<file path="src/rtl/perf_pkg.sv">
// Shared definitions for the performance-counter block:
// register indices, CTRL bit positions, ID constant, bus FSM states.
package perf_pkg;

    localparam int NUM_CNT = 5;

    localparam logic [2:0] REG_CYC    = 3'd0;
    localparam logic [2:0] REG_INS    = 3'd1;
    localparam logic [2:0] REG_BRT    = 3'd2;
    localparam logic [2:0] REG_JMP    = 3'd3;
    localparam logic [2:0] REG_JRG    = 3'd4;
    localparam logic [2:0] REG_CTRL   = 3'd5;
    localparam logic [2:0] REG_STATUS = 3'd6;
    localparam logic [2:0] REG_ID     = 3'd7;

    localparam int CTRL_EN  = 0;
    localparam int CTRL_CLR = 1;
    localparam int CTRL_IRQ = 2;

    localparam logic [31:0] ID_VALUE = 32'h5043_0001;

    typedef enum logic [1:0] {
        ST_IDLE = 2'd0,
        ST_ACK  = 2'd1,
        ST_HOLD = 2'd2
    } bus_state_e;

endpackage

</file>
<file path="src/rtl/perf_event_counter.sv">
// One wrapping event counter with clear / load / increment priority.
// Ports: clk, rst (async, active-low), inc, ld, ld_val, clr -> count, wrap.
module perf_event_counter #(
    parameter int CNT_W = 32
) (
    input  logic             clk,
    input  logic             rst,
    input  logic             inc,
    input  logic             ld,
    input  logic [CNT_W-1:0] ld_val,
    input  logic             clr,
    output logic [CNT_W-1:0] count,
    output logic             wrap
);

    // High during the cycle whose edge rolls the count from all-ones to 0;
    // a clear or load on that edge wins, so no wrap is reported.
    assign wrap = inc & ~ld & ~clr & (&count);

    always_ff @(posedge clk or negedge rst) begin
        if (!rst) begin
            count <= '0;
        end else if (clr) begin
            count <= '0;
        end else if (ld) begin
            count <= ld_val;
        end else if (inc) begin
            count <= count + CNT_W'(1);
        end
    end

endmodule

</file>
<file path="src/rtl/perf_counter_unit.sv">
// Performance counters (CYC/INS/BRT/JMP/JRG) with a 4-phase req/ack register port.
// Ports: core strobes in, bus_req/we/addr/wdata in, bus_ack/rdata and ovf_irq out.
module perf_counter_unit
    import perf_pkg::*;
#(
    parameter int CNT_W       = 32,
    parameter bit IRQ_DEFAULT = 1'b0
) (
    input  logic        clk,
    input  logic        rst,
    input  logic        instr_valid,
    input  logic        branch_taken,
    input  logic        jump,
    input  logic        jump_reg,
    input  logic        bus_req,
    input  logic        bus_we,
    input  logic [2:0]  bus_addr,
    input  logic [31:0] bus_wdata,
    output logic        bus_ack,
    output logic [31:0] bus_rdata,
    output logic        ovf_irq
);

    bus_state_e state;
    bus_state_e state_next;

    logic access;
    logic wr;
    logic rd;
    logic clr;

    logic en;
    logic en_next;
    logic irq_en;
    logic irq_en_next;

    logic [4:0] status;
    logic [4:0] status_next;

    logic [NUM_CNT-1:0] event_hit;
    logic [NUM_CNT-1:0] inc;
    logic [NUM_CNT-1:0] ld;
    logic [NUM_CNT-1:0] wrap;
    logic [CNT_W-1:0]   count [NUM_CNT];

    logic [31:0] read_val;

    // Bus handshake: one access per req high-phase, performed on leaving IDLE.
    always_comb begin
        state_next = state;
        access     = 1'b0;
        unique case (state)
            ST_IDLE: begin
                if (bus_req) begin
                    access     = 1'b1;
                    state_next = ST_ACK;
                end
            end
            ST_ACK: begin
                state_next = bus_req ? ST_HOLD : ST_IDLE;
            end
            ST_HOLD: begin
                if (!bus_req) begin
                    state_next = ST_IDLE;
                end
            end
            default: begin
                state_next = ST_IDLE;
            end
        endcase
    end

    assign wr      = access & bus_we;
    assign rd      = access & ~bus_we;
    assign bus_ack = (state != ST_IDLE);

    assign clr = wr && (bus_addr == REG_CTRL) && bus_wdata[CTRL_CLR];

    // CYC always fires; the rest only for a retiring instruction.
    assign event_hit = {
        instr_valid & jump_reg,
        instr_valid & jump,
        instr_valid & branch_taken,
        instr_valid,
        1'b1
    };
    assign inc = event_hit & {NUM_CNT{en}};

    for (genvar i = 0; i < NUM_CNT; i++) begin : g_cnt
        assign ld[i] = wr && (bus_addr == 3'(i));

        perf_event_counter #(
            .CNT_W (CNT_W)
        ) u_cnt (
            .clk    (clk),
            .rst    (rst),
            .inc    (inc[i]),
            .ld     (ld[i]),
            .ld_val (bus_wdata[CNT_W-1:0]),
            .clr    (clr),
            .count  (count[i]),
            .wrap   (wrap[i])
        );
    end

    always_comb begin
        en_next     = en;
        irq_en_next = irq_en;
        if (wr && (bus_addr == REG_CTRL)) begin
            en_next     = bus_wdata[CTRL_EN];
            irq_en_next = bus_wdata[CTRL_IRQ];
        end
    end

    // A wrap on the same edge as a W1C keeps the bit set.
    always_comb begin
        status_next = status;
        if (wr && (bus_addr == REG_STATUS)) begin
            status_next = status & ~bus_wdata[4:0];
        end
        status_next = status_next | wrap;
    end

    always_comb begin
        read_val = '0;
        unique case (bus_addr)
            REG_CYC:    read_val = 32'(count[0]);
            REG_INS:    read_val = 32'(count[1]);
            REG_BRT:    read_val = 32'(count[2]);
            REG_JMP:    read_val = 32'(count[3]);
            REG_JRG:    read_val = 32'(count[4]);
            REG_CTRL: begin
                read_val[CTRL_EN]  = en;
                read_val[CTRL_IRQ] = irq_en;
            end
            REG_STATUS: read_val[4:0] = status;
            REG_ID:     read_val = ID_VALUE;
            default:    read_val = '0;
        endcase
    end

    always_ff @(posedge clk or negedge rst) begin
        if (!rst) begin
            state     <= ST_IDLE;
            bus_rdata <= '0;
            en        <= 1'b1;
            irq_en    <= IRQ_DEFAULT;
            status    <= '0;
            ovf_irq   <= 1'b0;
        end else begin
            state   <= state_next;
            en      <= en_next;
            irq_en  <= irq_en_next;
            status  <= status_next;
            ovf_irq <= (|status_next) & irq_en_next;
            if (rd) begin
                bus_rdata <= read_val;
            end else if (state_next == ST_IDLE) begin
                bus_rdata <= '0;
            end
        end
    end

endmodule

</file>
<file path="config.mk">
export PLATFORM = asap7
export DESIGN_NAME = perf_counter_unit
export DESIGN_NICKNAME = d
export VERILOG_FILES = /design/src/rtl/perf_pkg.sv /design/src/rtl/perf_event_counter.sv /design/src/rtl/perf_counter_unit.sv
export SDC_FILE = /design/constraint.sdc
export NUM_CORES = 1
export LEC_CHECK = 0
export BUFFER_PORTS_ARGS = -buffer_cell BUFx2_ASAP7_75t_R
export CORE_MARGIN = 1.5
export CORE_UTILIZATION = 60
export CORNER = TC
export CTS_CLUSTER_DIAMETER = 10
export CTS_CLUSTER_SIZE = 16
export DETAILED_ROUTE_END_ITERATION = 7
export PLACE_DENSITY = 0.84
export SLEW_MARGIN = 40
export SYNTH_ARGS = -nofsm -noshare
export SYNTH_HDL_FRONTEND = slang
export SYNTH_SLANG_ARGS = --single-unit
export TNS_END_PERCENT = 5
</file>
<file path="constraint.sdc">
# times in ps, capacitances in fF
create_clock -name clk -period 880 [get_ports clk]
set_input_delay 44 -clock clk [delete_from_list [all_inputs] [get_ports clk]]
set_output_delay 44 -clock clk [all_outputs]
set_load 1 [all_outputs]
</file>
# Yosys cells after proc, flatten, opt, wreduce, memory -nomap -nowiden
# Index checks and enable logic that the tools add are counted.
[op_classes]
bitwise_logic = 32
n_eq_ne = 9
n_mux = 30
n_reduce_logical = 24
addsub = 5
[op_table]
columns = ["operator", "n"]
rows = [
  ["2-to-1 mux 32 bit", 17],
  ["case mux 27 bit (6 select lines)", 1],
  ["adder 32 x 1 -> 32 bit, second input constant", 5],
  ["AND reduction 32 bit", 5],
  ["AND 1 bit", 21],
  ["case mux 1 bit (8 select lines)", 2],
  ["nonzero test 3 bit", 5],
  ["equality test 3 bit, second input constant", 4],
  ["case mux 2 bit (6 select lines)", 1],
  ["AND 5 bit", 2],
  ["logical AND 1 bit", 8],
  ["NOT 1 bit", 7],
  ["equality test 3 x 2 -> 1 bit, second input constant", 2],
  ["2-to-1 mux 2 bit", 3],
  ["case mux 1 bit (6 select lines)", 1],
  ["case mux 2 bit (3 select lines)", 1],
  ["2-to-1 mux 5 bit", 1],
  ["NOT 5 bit", 1],
  ["OR 5 bit", 1],
  ["OR reduction 5 bit", 1],
  ["zero test 2 bit", 2],
  ["nonzero test 2 bit", 2],
  ["equality test 3 x 1 -> 1 bit, second input constant", 1],
  ["zero test 3 bit", 1],
  ["3 further kinds", 5],
]
[word_totals]
reg_bits = 202
word_cells = 111
inputBits = 43
output_inout_bits = 34

# Depth between registers and ports, before layout
# Gate-level depths: netlist of the first run.
[depth]
depth_word = 11
ltp_mapped = 9

# Cells and area by module
# From an unflattened synthesis of the first run, not the netlist that was laid out.
[unflattened]
hier_cells = 1827
hier_area_um2 = 229.431
[modules_own_cells]
columns = ["mod", "area_per_inst_um2", "seq_area_each_um2", "n_inst", "cells_each"]
rows = [
  ["perf_event_counter", 36.610, 12.131, 5, 296],
  ["perf_counter_unit", 46.379, 15.921, 1, 347],
]

# Worst setup path before layout of the first run
# Ideal clock, no wire load.
[synth_timing]
path_type = "reg-to-reg"
start = "register g_cnt[1].u_cnt.count[0]"
end = "register g_cnt[1].u_cnt.count[29]"
required_ps = 860.3
path_slack_ps = 505.9
setup_time_ps = 19.7
stages_incl_launch_ff = 9
arrival_ps = 354.5
period_less_slack_ps = 374.1
path_cell_list = "DFFASRHQNx1 > OR5x1 > OR3x1 > BUFx2 > OR4x1 > BUFx2 > OR3x1 > XOR2x2 > OA211x2"
[synth_between]
elab_chain_len = 4
[synth_lines]
columns = ["element", "line", "source"]
rows = [
  ["start: declaration", "perf_event_counter.sv:12", "output logic [CNT_W-1:0] count,"],
  ["start signal: assignment", "perf_event_counter.sv:26", "count <= ld_val;"],
  ["start signal: assignment", "perf_event_counter.sv:28", "count <= count + CNT_W'(1);"],
  ["adder 32 x 1 -> 32 bit", "perf_event_counter.sv:28", ""],
  ["2-to-1 mux 32 bit", "perf_event_counter.sv:27", "end else if (inc) begin"],
  ["2-to-1 mux 32 bit", "perf_event_counter.sv:25", "end else if (ld) begin"],
  ["2-to-1 mux 32 bit", "perf_event_counter.sv:23", "end else if (clr) begin"],
]
# No other way between the ends. The select of a mux whose other input is x is not followed.
# A chain may end at the register's enable or synchronous reset.

# Final worst setup path of the first run
[layout_timing]
start = "register state[1]"
end = "register g_cnt[2].u_cnt.count[6]"
[layout_between]
elab_chain_len = 6
[layout_lines]
columns = ["element", "line", "source"]
rows = [
  ["start: declaration", "perf_counter_unit.sv:24", "bus_state_e state;"],
  ["start signal: assignment", "perf_counter_unit.sv:151", "state <= state_next;"],
  ["zero test 2 bit (*)", "perf_counter_unit.sv:52", "unique case (state)"],
  ["2-to-1 mux 1 bit (*)", "perf_counter_unit.sv:52", ""],
  ["AND 1 bit (*)", "perf_counter_unit.sv:73", "assign wr = access & bus_we;"],
  ["logical AND 1 bit, on equally long branches", "perf_counter_unit.sv:90, perf_counter_unit.sv:77", ""],
  ["2-to-1 mux 32 bit / logical AND 1 bit (equally long branches)", "perf_event_counter.sv:25, perf_counter_unit.sv:77", ""],
  ["2-to-1 mux 32 bit / nonzero test 3 bit (equally long branches)", "--", ""],
  ["end signal: assignment", "perf_event_counter.sv:26", ""],
  ["end signal: assignment", "perf_event_counter.sv:28", ""],
  ["end: declaration", "perf_event_counter.sv:12", ""],
]
# Mark *: on every way between the ends. The rest lies on a longest branch, timed or not.

==> report_table.html, run 1 <==
<table>
<tr><th>Metric</th><th>Value</th></tr>
<tr><th colspan="2">Timing</th></tr>
<tr><td>Final period demand of the worst path</td><td>590 ps</td></tr>
<tr><td>Final Worst Setup Slack</td><td>290 ps</td></tr>
<tr><td>Post-Route Setup TNS</td><td>0 ps</td></tr>
<tr><td>Number of pins with negative max-slew slack in the final report</td><td>0</td></tr>
<tr><td>Minimum hold slack</td><td>2.40 ps</td></tr>
<tr><td>RSZ-0062 raised after global routing</td><td>false</td></tr>
<tr><td>Relative slew slack</td><td>0.410</td></tr>
<tr><td>Post-route fraction of the period consumed by the critical path</td><td>0.670</td></tr>
<tr><td>Maximum frequency from static timing analysis</td><td>1.70 GHz</td></tr>
<tr><td>Worst Tran Pin Value</td><td>189 ps</td></tr>
<tr><td>Final Skew</td><td>7.24 ps</td></tr>
<tr><td>Final hold violation count</td><td>0</td></tr>
<tr><td>Setup Viol. Count Final</td><td>0</td></tr>
<tr><th colspan="2">Worst setup path</th></tr>
<tr><td>Data arrival time of the critical path</td><td>665 ps</td></tr>
<tr><td>Required time of the critical path</td><td>955 ps</td></tr>
<tr><td>Critical Path Start Type</td><td>register</td></tr>
<tr><td>Slowest cell on crit path</td><td>NAND2x1_ASAP7_75t_R</td></tr>
<tr><td>CP max FO</td><td>22</td></tr>
<tr><td>Type of destination of the critical path</td><td>register</td></tr>
<tr><td>Biggest cell delay along the critical path</td><td>106 ps</td></tr>
<tr><td>Startpoint-to-endpoint class of the critical path</td><td>reg2reg</td></tr>
<tr><td>Cells along the critical path</td><td>AND4x1 -&gt; AND5x1 -&gt; BUFx3 -&gt; NOR2x1 -&gt; NAND2x1 -&gt; AND2x2 -&gt; AO32x1</td></tr>
<tr><td>Depth of the most critical reg-to-reg path</td><td>7</td></tr>
<tr><th colspan="2">Detailed routing</th></tr>
<tr><td>Routed length on M2</td><td>1680 um</td></tr>
<tr><td>Number of optimization iterations in the first detailed-route pass</td><td>6</td></tr>
<tr><td>Total M4 wirelength after detailed routing</td><td>1200 um</td></tr>
<tr><td>Via density</td><td>9.27</td></tr>
<tr><td>Detailed Route WL</td><td>5940 um</td></tr>
<tr><td>Wirelength per Cell</td><td>3.19 um</td></tr>
<tr><td>Vias after detailed routing</td><td>17.3k</td></tr>
<tr><td>M3 WL post-DR</td><td>2830 um</td></tr>
<tr><td>1st-iter DRT viols</td><td>605</td></tr>
<tr><td>Remaining DRCs</td><td>0</td></tr>
<tr><td>Antenna-violating nets left</td><td>0</td></tr>
<tr><th colspan="2">Logic synthesis</th></tr>
<tr><td>Count of mapped cells out of synthesis</td><td>1481</td></tr>
<tr><td>Sequential cell area fraction in the yosys report</td><td>0.380</td></tr>
<tr><td>Post-synthesis cell type count</td><td>35</td></tr>
<tr><td>Share of synthesized registers carrying an async set or reset</td><td>1.00</td></tr>
<tr><td>Synth area leader</td><td>DFFASRHQNx1_ASAP7_75t_R</td></tr>
<tr><td>Flops &amp; latches, synth</td><td>202</td></tr>
<tr><td>Post-Synthesis Cell Area</td><td>202 um^2</td></tr>
<tr><td>Top area cells in the synthesized netlist</td><td>DFFASRHQNx1_ASAP7_75t_R (38%), AO21x1_ASAP7_75t_R (6.7%), OR3x1_ASAP7_75t_R (4.8%)</td></tr>
<tr><td>Number of warnings issued by yosys</td><td>1</td></tr>
<tr><td>Mapped Avg Cell Area</td><td>0.136 um^2</td></tr>
<tr><td>Most instantiated flip-flop cell in the synthesis netlist</td><td>DFFASRHQNx1_ASAP7_75t_R</td></tr>
<tr><td>Area share of the leading cell type in the synthesized netlist</td><td>0.380</td></tr>
<tr><th colspan="2">Cells and area</th></tr>
<tr><td>Post-layout util</td><td>0.668</td></tr>
<tr><td>Number of nets in the layout</td><td>1771</td></tr>
<tr><td>Area of the multi-input gates</td><td>110 um^2</td></tr>
<tr><td>Count of non-filler cells in the finished layout</td><td>1864</td></tr>
<tr><td>Cell area after layout</td><td>221 um^2</td></tr>
<tr><td>Layout Area Growth over Synthesis</td><td>9.76%</td></tr>
<tr><td>Share of cells above drive strength 1</td><td>0.289</td></tr>
<tr><td>Total area of sequential cells</td><td>76.6 um^2</td></tr>
<tr><td>Count of inserted antenna diode cells</td><td>0</td></tr>
<tr><td>Fill cell count</td><td>1726</td></tr>
<tr><th colspan="2">Run</th></tr>
<tr><td>Reported max-cap violation count</td><td>0</td></tr>
<tr><th colspan="2">Die</th></tr>
<tr><td>Die Ht</td><td>21.3 um</td></tr>
<tr><td>Total die area</td><td>455 um^2</td></tr>
<tr><td>Count of boundary I/O pins</td><td>77</td></tr>
<tr><td>Row count</td><td>67</td></tr>
<tr><td>Initial Util</td><td>0.609</td></tr>
<tr><td>Area of the core</td><td>331 um^2</td></tr>
<tr><td>Horizontal extent of the die</td><td>21.3 um</td></tr>
<tr><th colspan="2">Pwr</th></tr>
<tr><td>Leakage power figure</td><td>157 nW</td></tr>
<tr><td>Worst IR Drop VDD</td><td>0.00138 V</td></tr>
<tr><td>Overall power</td><td>0.980 mW</td></tr>
<tr><td>Pwr dens</td><td>4430 nW/um^2</td></tr>
<tr><th colspan="2">CTS</th></tr>
<tr><td>Count of instances resized after the clock tree is built</td><td>0</td></tr>
<tr><td>CTS root buf</td><td>BUFx4_ASAP7_75t_R</td></tr>
<tr><td>CTS Buffer Depth</td><td>3</td></tr>
<tr><td>TritonCTS clock tree</td><td>built</td></tr>
<tr><td>Number of CTS-inserted buffers</td><td>16</td></tr>
<tr><td>Clk Latency, worst-skew pair</td><td>95 ps</td></tr>
<tr><td>Clock transition at the registers of the reported paths</td><td>22 ps</td></tr>
<tr><td>Number of buffers added to fix hold violations after cts</td><td>35</td></tr>
<tr><td>Number of buffers inserted by post-CTS setup repair</td><td>0</td></tr>
<tr><td>H-Tree Level Count</td><td>1</td></tr>
<tr><td>CTS sink cnt</td><td>202</td></tr>
<tr><th colspan="2">Placement</th></tr>
<tr><td>Pre-CTS setup slack</td><td>244 ps</td></tr>
<tr><td>Placed cell count</td><td>1808</td></tr>
<tr><td>Area after detailed placement</td><td>215 um^2</td></tr>
<tr><td>Number of input and output port buffers inserted</td><td>76</td></tr>
<tr><td>Last weighted congestion value of the routability-driven placer</td><td>0.646</td></tr>
<tr><td>Detailed placement HPWL</td><td>4270 um</td></tr>
<tr><th colspan="2">Global route</th></tr>
<tr><td>Pin count of the biggest net entering global routing</td><td>49</td></tr>
<tr><td>Vias in the first global route</td><td>14.5k</td></tr>
<tr><td>Total gr overflow</td><td>0</td></tr>
<tr><td>First-pass GRT wire length</td><td>8630 um</td></tr>
<tr><td>All-Layer GR Usage</td><td>0.150</td></tr>
<tr><th colspan="2">Run status</th></tr>
<tr><td>Status</td><td>completed</td></tr>
<tr><th colspan="2">Min path</th></tr>
<tr><td>Number of cells on the worst hold path</td><td>3</td></tr>
<tr><td>Class of the most critical hold timing path</td><td>in2reg</td></tr>
</table>
-- critical path: cells and delay by family, from the launching register on --
kind	cells	cell delay, ps
simple gates	5	390
compound gates	1	40
buf+inv	1	46
flops	1	79
-- cells in the mapped netlist (all sizes together), types with 4 or more instances --
cell       count
OR4           56
NAND2         46
OR2           33
AO221          8
AND5           4
OA21          37
OR5           33
XNOR2         27
AO21         155
AO32          44
AOI21         11
INV          156
OR3          111
OAI22         43
AO222          9
AO22          23
AND3          39
OA222         25
OA22          26
DFFASRHQN    202
XOR2          38
OAI21         37
NOR3           7
OA211         62
BUF          105
AND4          11
AND2          88
NOR2          35
AOI22          4
-- path summary, 6_finish.rpt --
check	from	to	slack, ps
max in group asynchronous	rst	bus_rdata[20]	700
min	bus_wdata[13]	g_cnt[0].u_cnt.count[13]	2
max	state[1]	g_cnt[2].u_cnt.count[6]	290
min in group asynchronous	rst	g_cnt[3].u_cnt.count[23]	8
max reg2reg	state[1]	g_cnt[2].u_cnt.count[6]	290
min reg2reg	bus_rdata[20]	bus_rdata[20]	56
-- routing by layer --
metal,vias to the layer above,part of all wire,GRT usage
M7,-,0,0
M1,5736,-,-
M3,2060,0.48,0.302
M4,210,0.20,0.0585
M5,8,0.037,0.0303
M2,9259,0.28,0.346
M6,0,0.0013,0
-- placed cells by master, fill, tap and decap left out, types with 9 or more instances in the layout --
master                   netlist  layout
OAI22x1_ASAP7_75t_R           43      43
AND4x1_ASAP7_75t_R            11      11
OA21x2_ASAP7_75t_R            37      37
DFFASRHQNx1_ASAP7_75t_R      202     202
OA222x2_ASAP7_75t_R           25      25
BUFx8_ASAP7_75t_R              0      15
AO222x2_ASAP7_75t_R            9       9
OA22x2_ASAP7_75t_R            26      26
OR4x1_ASAP7_75t_R             56      56
XOR2x2_ASAP7_75t_R            38      38
BUFx3_ASAP7_75t_R              1       9
BUFx2_ASAP7_75t_R            104     112
TIEHIx1_ASAP7_75t_R            1     202
OR3x1_ASAP7_75t_R            111     111
AND3x1_ASAP7_75t_R            39      39
OA211x2_ASAP7_75t_R           62      62
AO22x1_ASAP7_75t_R            23      23
OR5x1_ASAP7_75t_R             33      33
AO32x1_ASAP7_75t_R            44      44
AND2x2_ASAP7_75t_R            88      88
OR2x2_ASAP7_75t_R             33      33
NAND2x1_ASAP7_75t_R           46      46
XNOR2x2_ASAP7_75t_R           27      27
INVx1_ASAP7_75t_R            156     156
AO21x1_ASAP7_75t_R           155     155
AOI21x1_ASAP7_75t_R           11      11
NOR2x1_ASAP7_75t_R            35      35
OAI21x1_ASAP7_75t_R           37      37
-- power by group --
group / total [mW] / internal, mW / leakage (nW) / switching (mW)
clock network: 0.159 / 0.0700 / 4.31 / 0.0890
registers: 0.438 / 0.321 / 32.2 / 0.117
logic: 0.383 / 0.214 / 121 / 0.168
-- cell type report --
cell class                 instances  area share
clock buffer                      20      0.0145
inverter                         156      0.0308
multi-input combinational       1017       0.499
sequential                       202       0.346
tap                              134      0.0177
tie                              202      0.0399
timing repair buffer             133      0.0517
-- registers in the layout, indices dropped and copies added, names as in the netlist --
register	count
bus_rdata	32
en	1
g_cnt.u_cnt.count	160
irq_en	1
ovf_irq	1
state	2
status	5
-- cells by family after synthesis --
family,share of synthesized area
flip-flops,0.380
XOR/XNOR,0.0517
AO/OA/AOI/OAI,0.283
buffers and inverters,0.0719
other,0.000217
AND/OR/NAND/NOR,0.214
No activity file was read; power rests on OpenSTA's default activity.
==> inputs of run 2 (changes only) <==
Clock period 880 ps to 580 ps, I/O delays scaled along.
==> report_table.html, run 2 (same netlist as run 1, synthesis figures left out) <==
<table>
<tr><th>Metric</th><th>Value</th></tr>
<tr><th colspan="2">Worst setup path</th></tr>
<tr><td>Startpoint-to-endpoint class of the critical path</td><td>reg2reg</td></tr>
<tr><td>Required time of the critical path</td><td>654 ps (-301 ps)</td></tr>
<tr><td>CP max FO</td><td>22 (unchanged)</td></tr>
<tr><td>Type of destination of the critical path</td><td>register</td></tr>
<tr><td>Data arrival time of the critical path</td><td>585 ps (-80 ps)</td></tr>
<tr><td>Reg2Reg Launch Point</td><td>state[1]</td></tr>
<tr><td>Critical Path Start Type</td><td>register</td></tr>
<tr><td>Depth of the most critical reg-to-reg path</td><td>7 (unchanged)</td></tr>
<tr><td>Worst Setup SP</td><td>state[1]</td></tr>
<tr><th colspan="2">Cells and area</th></tr>
<tr><td>Share of cells above drive strength 1</td><td>0.307 (+0.0180)</td></tr>
<tr><td>Number of nets in the layout</td><td>1818 (+2.7%)</td></tr>
<tr><td>Cell area after layout</td><td>224 um^2 (+1.3%)</td></tr>
<tr><td>Count of inserted antenna diode cells</td><td>0 (unchanged)</td></tr>
<tr><td>Flip-flop count of the largest register after layout</td><td>160 (unchanged)</td></tr>
<tr><td>Register name with the most flops</td><td>g_cnt.u_cnt.count</td></tr>
<tr><td>Largest registers</td><td>g_cnt.u_cnt.count: 160 flops, bus_rdata: 32 flops, status: 5 flops</td></tr>
<tr><td>Layout Area Growth over Synthesis</td><td>11.2%</td></tr>
<tr><td>Leading cell types in the layout, fill and taps excluded</td><td>DFFASRHQNx1_ASAP7_75t_R (202), TIEHIx1_ASAP7_75t_R (202), INVx1_ASAP7_75t_R (156)</td></tr>
<tr><th colspan="2">Detailed routing</th></tr>
<tr><td>Wirelength per Cell</td><td>3.09 um (-3.0%)</td></tr>
<tr><td>Detailed Route WL</td><td>5900 um (-0.67%)</td></tr>
<tr><td>M3 WL post-DR</td><td>2780 um (-2.0%)</td></tr>
<tr><td>Remaining DRCs</td><td>0 (unchanged)</td></tr>
<tr><td>Total M4 wirelength after detailed routing</td><td>1250 um (+4.5%)</td></tr>
<tr><td>Antenna-violating nets left</td><td>0 (unchanged)</td></tr>
<tr><td>Number of optimization iterations in the first detailed-route pass</td><td>4 (-2)</td></tr>
<tr><td>Routed length on M2</td><td>1660 um (-0.89%)</td></tr>
<tr><td>1st-iter DRT viols</td><td>616 (+1.8%)</td></tr>
<tr><td>Via density</td><td>9.19 (-0.84%)</td></tr>
<tr><td>Vias after detailed routing</td><td>17.5k (+1.6%)</td></tr>
<tr><th colspan="2">Global route</th></tr>
<tr><td>All-Layer GR Usage</td><td>0.149 (-0.00102)</td></tr>
<tr><td>First-pass GRT wire length</td><td>8590 um (-0.41%)</td></tr>
<tr><td>Total gr overflow</td><td>0 (unchanged)</td></tr>
<tr><td>Vias in the first global route</td><td>14.7k (+1.5%)</td></tr>
<tr><td>Pin count of the biggest net entering global routing</td><td>55 (+12%)</td></tr>
<tr><th colspan="2">CTS</th></tr>
<tr><td>H-Tree Level Count</td><td>1 (unchanged)</td></tr>
<tr><td>Clock transition at the registers of the reported paths</td><td>21 ps (about the same)</td></tr>
<tr><td>Number of CTS-inserted buffers</td><td>16 (unchanged)</td></tr>
<tr><td>Number of buffers inserted by post-CTS setup repair</td><td>0 (unchanged)</td></tr>
<tr><td>CTS sink cnt</td><td>202 (unchanged)</td></tr>
<tr><td>CTS Buffer Depth</td><td>3 (unchanged)</td></tr>
<tr><td>CTS root buf</td><td>BUFx4_ASAP7_75t_R</td></tr>
<tr><td>TritonCTS clock tree</td><td>built</td></tr>
<tr><td>Clk Latency, worst-skew pair</td><td>94 ps (about the same)</td></tr>
<tr><th colspan="2">Min path</th></tr>
<tr><td>Number of cells on the worst hold path</td><td>4 (+1)</td></tr>
<tr><td>Class of the most critical hold timing path</td><td>in2reg</td></tr>
<tr><td>Critical hold path startpoint</td><td>bus_wdata[13]</td></tr>
<tr><th colspan="2">Die</th></tr>
<tr><td>Row count</td><td>67 (unchanged)</td></tr>
<tr><td>Area of the core</td><td>331 um^2 (unchanged)</td></tr>
<tr><td>Die Ht</td><td>21.3 um (unchanged)</td></tr>
<tr><td>Initial Util</td><td>0.609 (unchanged)</td></tr>
<tr><td>Horizontal extent of the die</td><td>21.3 um (unchanged)</td></tr>
<tr><td>Total die area</td><td>455 um^2 (unchanged)</td></tr>
<tr><td>Count of boundary I/O pins</td><td>77 (unchanged)</td></tr>
<tr><th colspan="2">Timing</th></tr>
<tr><td>RSZ-0062 raised after global routing</td><td>false</td></tr>
<tr><td>Post-route fraction of the period consumed by the critical path</td><td>0.880 (+0.209)</td></tr>
<tr><td>Number of pins with negative max-slew slack in the final report</td><td>0 (unchanged)</td></tr>
<tr><td>Worst Tran Pin Value</td><td>176 ps (-12.7 ps)</td></tr>
<tr><td>Final Skew</td><td>7.30 ps (+0.0605 ps)</td></tr>
<tr><td>Final hold violation count</td><td>0 (unchanged)</td></tr>
<tr><td>Relative slew slack</td><td>0.450 (+0.0395)</td></tr>
<tr><td>Setup Viol. Count Final</td><td>0 (unchanged)</td></tr>
<tr><td>Post-Route Setup TNS</td><td>0 ps (unchanged)</td></tr>
<tr><td>Final period demand of the worst path</td><td>510 ps (-79.6 ps)</td></tr>
<tr><td>Final Worst Setup Slack</td><td>69.8 ps (-220 ps)</td></tr>
<tr><td>Maximum frequency from static timing analysis</td><td>1.96 GHz (+16%)</td></tr>
<tr><th colspan="2">Placement</th></tr>
<tr><td>Number of input and output port buffers inserted</td><td>76 (unchanged)</td></tr>
<tr><td>Area after detailed placement</td><td>216 um^2 (about the same)</td></tr>
<tr><td>Pre-CTS setup slack</td><td>90.6 ps (-154 ps)</td></tr>
<tr><td>Last weighted congestion value of the routability-driven placer</td><td>0.634 (-1.9%)</td></tr>
<tr><td>Detailed placement HPWL</td><td>4190 um (-1.9%)</td></tr>
<tr><th colspan="2">Run</th></tr>
<tr><td>Reported max-cap violation count</td><td>0 (unchanged)</td></tr>
<tr><th colspan="2">Pwr</th></tr>
<tr><td>Leakage power figure</td><td>160 nW (+1.7%)</td></tr>
<tr><td>Worst IR Drop VDD</td><td>0.00207 V (+50%)</td></tr>
<tr><td>Pwr dens</td><td>6570 nW/um^2 (+48%)</td></tr>
<tr><th colspan="2">Run status</th></tr>
<tr><td>Status</td><td>completed</td></tr>
</table>
-- run 2: cell count changes in the layout (fill, tap and decap cells not counted), sizes merged --
cell  change
BUF      +44
INV       +1
-- run 2: timing repair --
item	4_1_cts	5_1_grt
hold buffers	72	3
hold endpoints to repair	203	3
resized for setup	0	0
-- run 2: critical path, stage by stage, from the launching register on --
cell and delay [ps]:
DFFASRHQNx1_ASAP7_75t_R 79, AND4x1_ASAP7_75t_R 82, AND5x1_ASAP7_75t_R 90, NOR2x1_ASAP7_75t_R 88, NAND2x1_ASAP7_75t_R 42, BUFx3_ASAP7_75t_R 42
AND4x1_ASAP7_75t_R 36, AO221x1_ASAP7_75t_R 22
-- run 2: where the power goes --
group | total [mW] | internal [mW] | switching (mW)
clock | 0.227 | 0.0928 | 0.134
sequential | 0.662 | 0.487 | 0.174
combinational | 0.585 | 0.329 | 0.256
total | 1.47 | 0.909 | 0.564
-- run 2: layout make-up --
| class | count | area, um^2 |
|---|---|---|
| multi-input cells | 1017 | 110 |
| fillers | 1740 | 107 |
| flip-flops and latches | 202 | 76.6 |
| repair buffers | 180 | 14.6 |
| tie cells | 202 | 8.84 |
| inverters | 156 | 6.82 |
| well taps | 134 | 3.91 |
| clock buffers | 17 | 2.76 |
| clock inverters | 1 | 0.102 |
-- run 2: stage by stage --
step | instances | util | hold slack (ps) | total power, mW
finish | 1909 | 0.677 | 1.54 | 1.47
global route | 1909 | 0.677 | 0.213 | 1.50
CTS | 1904 | 0.675 | 0.221 | 1.45
detailed placement | 1814 | 0.651 | 41.7 | 1.23
global placement | 1808 | 0.647 | 56.8 | 1.21
floorplan | 1682 | - | 2.33 | 1.12
-- run 2: worst paths after layout --
| path | endpoint | slack [ps] |
|---|---|---|
| max in group asynchronous | g_cnt[4].u_cnt.count[24] | 468 |
| setup reg to reg | g_cnt[2].u_cnt.count[26] | 70 |
| min in group asynchronous | g_cnt[1].u_cnt.count[10] | 16 |
| hold / removal | g_cnt[1].u_cnt.count[13] | 2 |
| setup / recovery | g_cnt[2].u_cnt.count[26] | 70 |
| hold reg to reg | bus_rdata[12] | 56 |
-- run 2: layer usage --
metal	vias up	global-route usage	part of all wire
M3	2118	0.293	0.47
M1	5828	-	-
M7	-	0	0
M4	230	0.0712	0.21
M6	0	0	0.00068
M2	9356	0.342	0.28
M5	10	0.0278	0.034
==> inputs of run 3 (changes only) <==
Settings changed: CORE_UTILIZATION 60 to 51, PLACE_DENSITY 0.84 to 0.74.
==> report_table.html, run 3 (same netlist as run 1, synthesis figures left out) <==
<table>
<tr><th>Metric</th><th>Value</th></tr>
<tr><th colspan="2">Timing</th></tr>
<tr><td>Post-Route Setup TNS</td><td>0 ps (unchanged)</td></tr>
<tr><td>Worst Tran Pin Value</td><td>181 ps (+5.39 ps)</td></tr>
<tr><td>RSZ-0062 raised after global routing</td><td>false</td></tr>
<tr><td>Number of pins with negative max-slew slack in the final report</td><td>0 (unchanged)</td></tr>
<tr><td>Relative slew slack</td><td>0.433 (-0.0168)</td></tr>
<tr><td>Final period demand of the worst path</td><td>486 ps (-24.4 ps)</td></tr>
<tr><td>Maximum frequency from static timing analysis</td><td>2.06 GHz (+5.0%)</td></tr>
<tr><td>Final Skew</td><td>6.43 ps (-0.873 ps)</td></tr>
<tr><td>Final hold violation count</td><td>0 (unchanged)</td></tr>
<tr><td>Post-route fraction of the period consumed by the critical path</td><td>0.838 (-0.0420)</td></tr>
<tr><td>Setup Viol. Count Final</td><td>0 (unchanged)</td></tr>
<tr><th colspan="2">Placement</th></tr>
<tr><td>Last weighted congestion value of the routability-driven placer</td><td>0.638 (+0.57%)</td></tr>
<tr><td>Detailed placement HPWL</td><td>4300 um (+2.8%)</td></tr>
<tr><td>Area after detailed placement</td><td>216 um^2 (+0.18%)</td></tr>
<tr><td>Number of input and output port buffers inserted</td><td>76 (unchanged)</td></tr>
<tr><th colspan="2">Min path</th></tr>
<tr><td>Number of cells on the worst hold path</td><td>4 (unchanged)</td></tr>
<tr><td>End point of the worst hold path</td><td>g_cnt[4].u_cnt.count[8]</td></tr>
<tr><td>Class of the most critical hold timing path</td><td>in2reg</td></tr>
<tr><td>Critical hold path startpoint</td><td>bus_wdata[8]</td></tr>
<tr><th colspan="2">Run</th></tr>
<tr><td>Reported max-cap violation count</td><td>0 (unchanged)</td></tr>
<tr><th colspan="2">Global route</th></tr>
<tr><td>All-Layer GR Usage</td><td>0.133 (-0.0161)</td></tr>
<tr><td>Pin count of the biggest net entering global routing</td><td>96 (+75%)</td></tr>
<tr><td>Grt M2 use</td><td>0.314 (-0.0285)</td></tr>
<tr><td>M4 track demand over resource in global routing</td><td>0.0624 (-0.00884)</td></tr>
<tr><td>First-pass GRT wire length</td><td>8800 um (+2.5%)</td></tr>
<tr><td>Total gr overflow</td><td>0 (unchanged)</td></tr>
<tr><td>Global-route track usage on M3</td><td>0.252 (-0.0409)</td></tr>
<tr><td>Vias in the first global route</td><td>14.4k (-1.6%)</td></tr>
<tr><td>GRT Max-Usage Layer</td><td>M2</td></tr>
<tr><th colspan="2">CTS</th></tr>
<tr><td>CTS sink cnt</td><td>202 (unchanged)</td></tr>
<tr><td>CTS Buffer Depth</td><td>3 (unchanged)</td></tr>
<tr><td>TritonCTS clock tree</td><td>built</td></tr>
<tr><td>Count of instances resized after the clock tree is built</td><td>0 (unchanged)</td></tr>
<tr><td>Number of CTS-inserted buffers</td><td>16 (unchanged)</td></tr>
<tr><td>CTS root buf</td><td>BUFx4_ASAP7_75t_R</td></tr>
<tr><td>H-Tree Level Count</td><td>1 (unchanged)</td></tr>
<tr><td>Clk Latency, worst-skew pair</td><td>94 ps (about the same)</td></tr>
<tr><td>Clock transition at the registers of the reported paths</td><td>21 ps (about the same)</td></tr>
<tr><th colspan="2">Pwr</th></tr>
<tr><td>Leakage power figure</td><td>161 nW (+0.52%)</td></tr>
<tr><td>Pwr dens</td><td>6560 nW/um^2 (-0.18%)</td></tr>
<tr><td>Worst IR Drop VDD</td><td>0.00181 V (-13%)</td></tr>
<tr><th colspan="2">Detailed routing</th></tr>
<tr><td>Detailed Route WL</td><td>6090 um (+3.3%)</td></tr>
<tr><td>1st-iter DRT viols</td><td>540 (-12%)</td></tr>
<tr><td>Wirelength per Cell</td><td>3.17 um (+2.4%)</td></tr>
<tr><td>Vias after detailed routing</td><td>17.3k (-1.2%)</td></tr>
<tr><td>Remaining DRCs</td><td>0 (unchanged)</td></tr>
<tr><td>Antenna-violating nets left</td><td>0 (unchanged)</td></tr>
<tr><td>Number of optimization iterations in the first detailed-route pass</td><td>4 (unchanged)</td></tr>
<tr><td>Via density</td><td>9.01 (-2.0%)</td></tr>
<tr><th colspan="2">Worst setup path</th></tr>
<tr><td>Critical Path Start Type</td><td>register</td></tr>
<tr><td>Depth of the most critical reg-to-reg path</td><td>6 (-1)</td></tr>
<tr><td>Required time of the critical path</td><td>665 ps (+11 ps)</td></tr>
<tr><td>Type of destination of the critical path</td><td>register</td></tr>
<tr><td>Capture instance of the worst register-to-register path</td><td>g_cnt[1].u_cnt.count[31]</td></tr>
<tr><td>Startpoint-to-endpoint class of the critical path</td><td>reg2reg</td></tr>
<tr><td>Reg-to-reg setup timing slack</td><td>94 ps (+24 ps)</td></tr>
<tr><td>Data arrival time of the critical path</td><td>571 ps (-14 ps)</td></tr>
<tr><td>Worst Setup SP</td><td>state[1]</td></tr>
<tr><td>Reg2Reg Launch Point</td><td>state[1]</td></tr>
<tr><td>CP max FO</td><td>18 (-18%)</td></tr>
<tr><th colspan="2">Cells and area</th></tr>
<tr><td>Register name with the most flops</td><td>g_cnt.u_cnt.count</td></tr>
<tr><td>Largest registers</td><td>g_cnt.u_cnt.count: 160 flops, bus_rdata: 32 flops, status: 5 flops</td></tr>
<tr><td>Flip-flop count of the largest register after layout</td><td>160 (unchanged)</td></tr>
<tr><td>Count of inserted antenna diode cells</td><td>0 (unchanged)</td></tr>
<tr><td>Fill cell count</td><td>2029 (+17%)</td></tr>
<tr><td>Leading cell types in the layout, fill and taps excluded</td><td>DFFASRHQNx1_ASAP7_75t_R (202), TIEHIx1_ASAP7_75t_R (202), INVx1_ASAP7_75t_R (156)</td></tr>
<tr><td>Share of cells above drive strength 1</td><td>0.309 (+0.00156)</td></tr>
<tr><td>Number of nets in the layout</td><td>1820 (+0.11%)</td></tr>
<tr><td>Layout Area Growth over Synthesis</td><td>11.6%</td></tr>
<tr><td>Cell area after layout</td><td>225 um^2 (+0.42%)</td></tr>
<tr><th colspan="2">Die</th></tr>
<tr><td>Total die area</td><td>524 um^2 (+15%)</td></tr>
<tr><td>Row count</td><td>73 (+9.0%)</td></tr>
<tr><td>Horizontal extent of the die</td><td>22.9 um (+7.3%)</td></tr>
<tr><td>Area of the core</td><td>391 um^2 (+18%)</td></tr>
<tr><td>Initial Util</td><td>0.516 (-0.0927)</td></tr>
<tr><td>Die Ht</td><td>22.9 um (+7.3%)</td></tr>
<tr><td>Count of boundary I/O pins</td><td>77 (unchanged)</td></tr>
<tr><th colspan="2">Run status</th></tr>
<tr><td>Status</td><td>completed</td></tr>
</table>
## run 3: cell types whose count changed in the layout (fill, tap and decap cells not counted), sizes merged
cell,delta
BUF,+4
## run 3: worst max-delay path by stage
| stage | to | slack (ps) | depth (start not counted) |
|---|---|---|---|
| after global placement | g_cnt[4].u_cnt.count[13] | 121 | 7 |
| final | g_cnt[1].u_cnt.count[31] | 94 | 6 |
| after floorplan | g_cnt[1].u_cnt.count[29] | 206 | 8 |
| after detailed placement | g_cnt[4].u_cnt.count[13] | 116 | 7 |
| after global routing | g_cnt[1].u_cnt.count[31] | 90 | 6 |
| after CTS | g_cnt[1].u_cnt.count[31] | 109 | 6 |
## run 3: per-stage QoR
stage                     worst slack [ps]  power, mW  std cells  hold WS, ps  utilization
after floorplan                        206       1.12       1682         2.33            -
after global placement                 121       1.22       1821         56.8        0.549
after detailed placement               116       1.23       1827         43.9        0.553
after CTS                              109       1.46       1917        0.616        0.573
after global routing                  90.4       1.51       1925        0.635        0.576
final                                 94.1       1.48       1925         2.83        0.576
## run 3: repair_timing
action | in CTS | in global routing
hold buffers | 70 | 5
setup buffers | 0 | 0
endpoints found under the hold margin | 209 | 18
## run 3: worst max-delay path, cell delays in order (launching register included)
cell	delay, ps
DFFASRHQNx1_ASAP7_75t_R	80
AND4x1_ASAP7_75t_R	83
AND3x1_ASAP7_75t_R	97
NOR2x1_ASAP7_75t_R	75
AND2x2_ASAP7_75t_R	49
OR5x1_ASAP7_75t_R	48
AO32x1_ASAP7_75t_R	34
## run 3: per-layer routing
metal  up-vias  wire length [um]  share of wire
M7           -                 5        0.00082
M1        5834                 -              -
M4         210              1130           0.19
M2        9376              1940           0.32
M5           6               199          0.033
M3        1906              2810           0.46
M6           4                10         0.0016
## run 3: cell type report
class	count	area, um^2	share of cell area
multi-input combinational	1017	110	0.491
sequential	202	76.6	0.340
timing repair buffer	182	15.1	0.0671
tie	202	8.84	0.0393
inverter	156	6.82	0.0303
tap	146	4.26	0.0189
clock buffer	19	2.90	0.0129
clock inverter	1	0.0729	0.000324
## run 3: report_power, final
group	switching [mW]	leakage, nW	internal, mW	total (mW)
clock network	0.135	3.91	0.0957	0.231
registers	0.174	32.2	0.487	0.661
logic	0.255	125	0.330	0.585
total	0.564	161	0.913	1.48
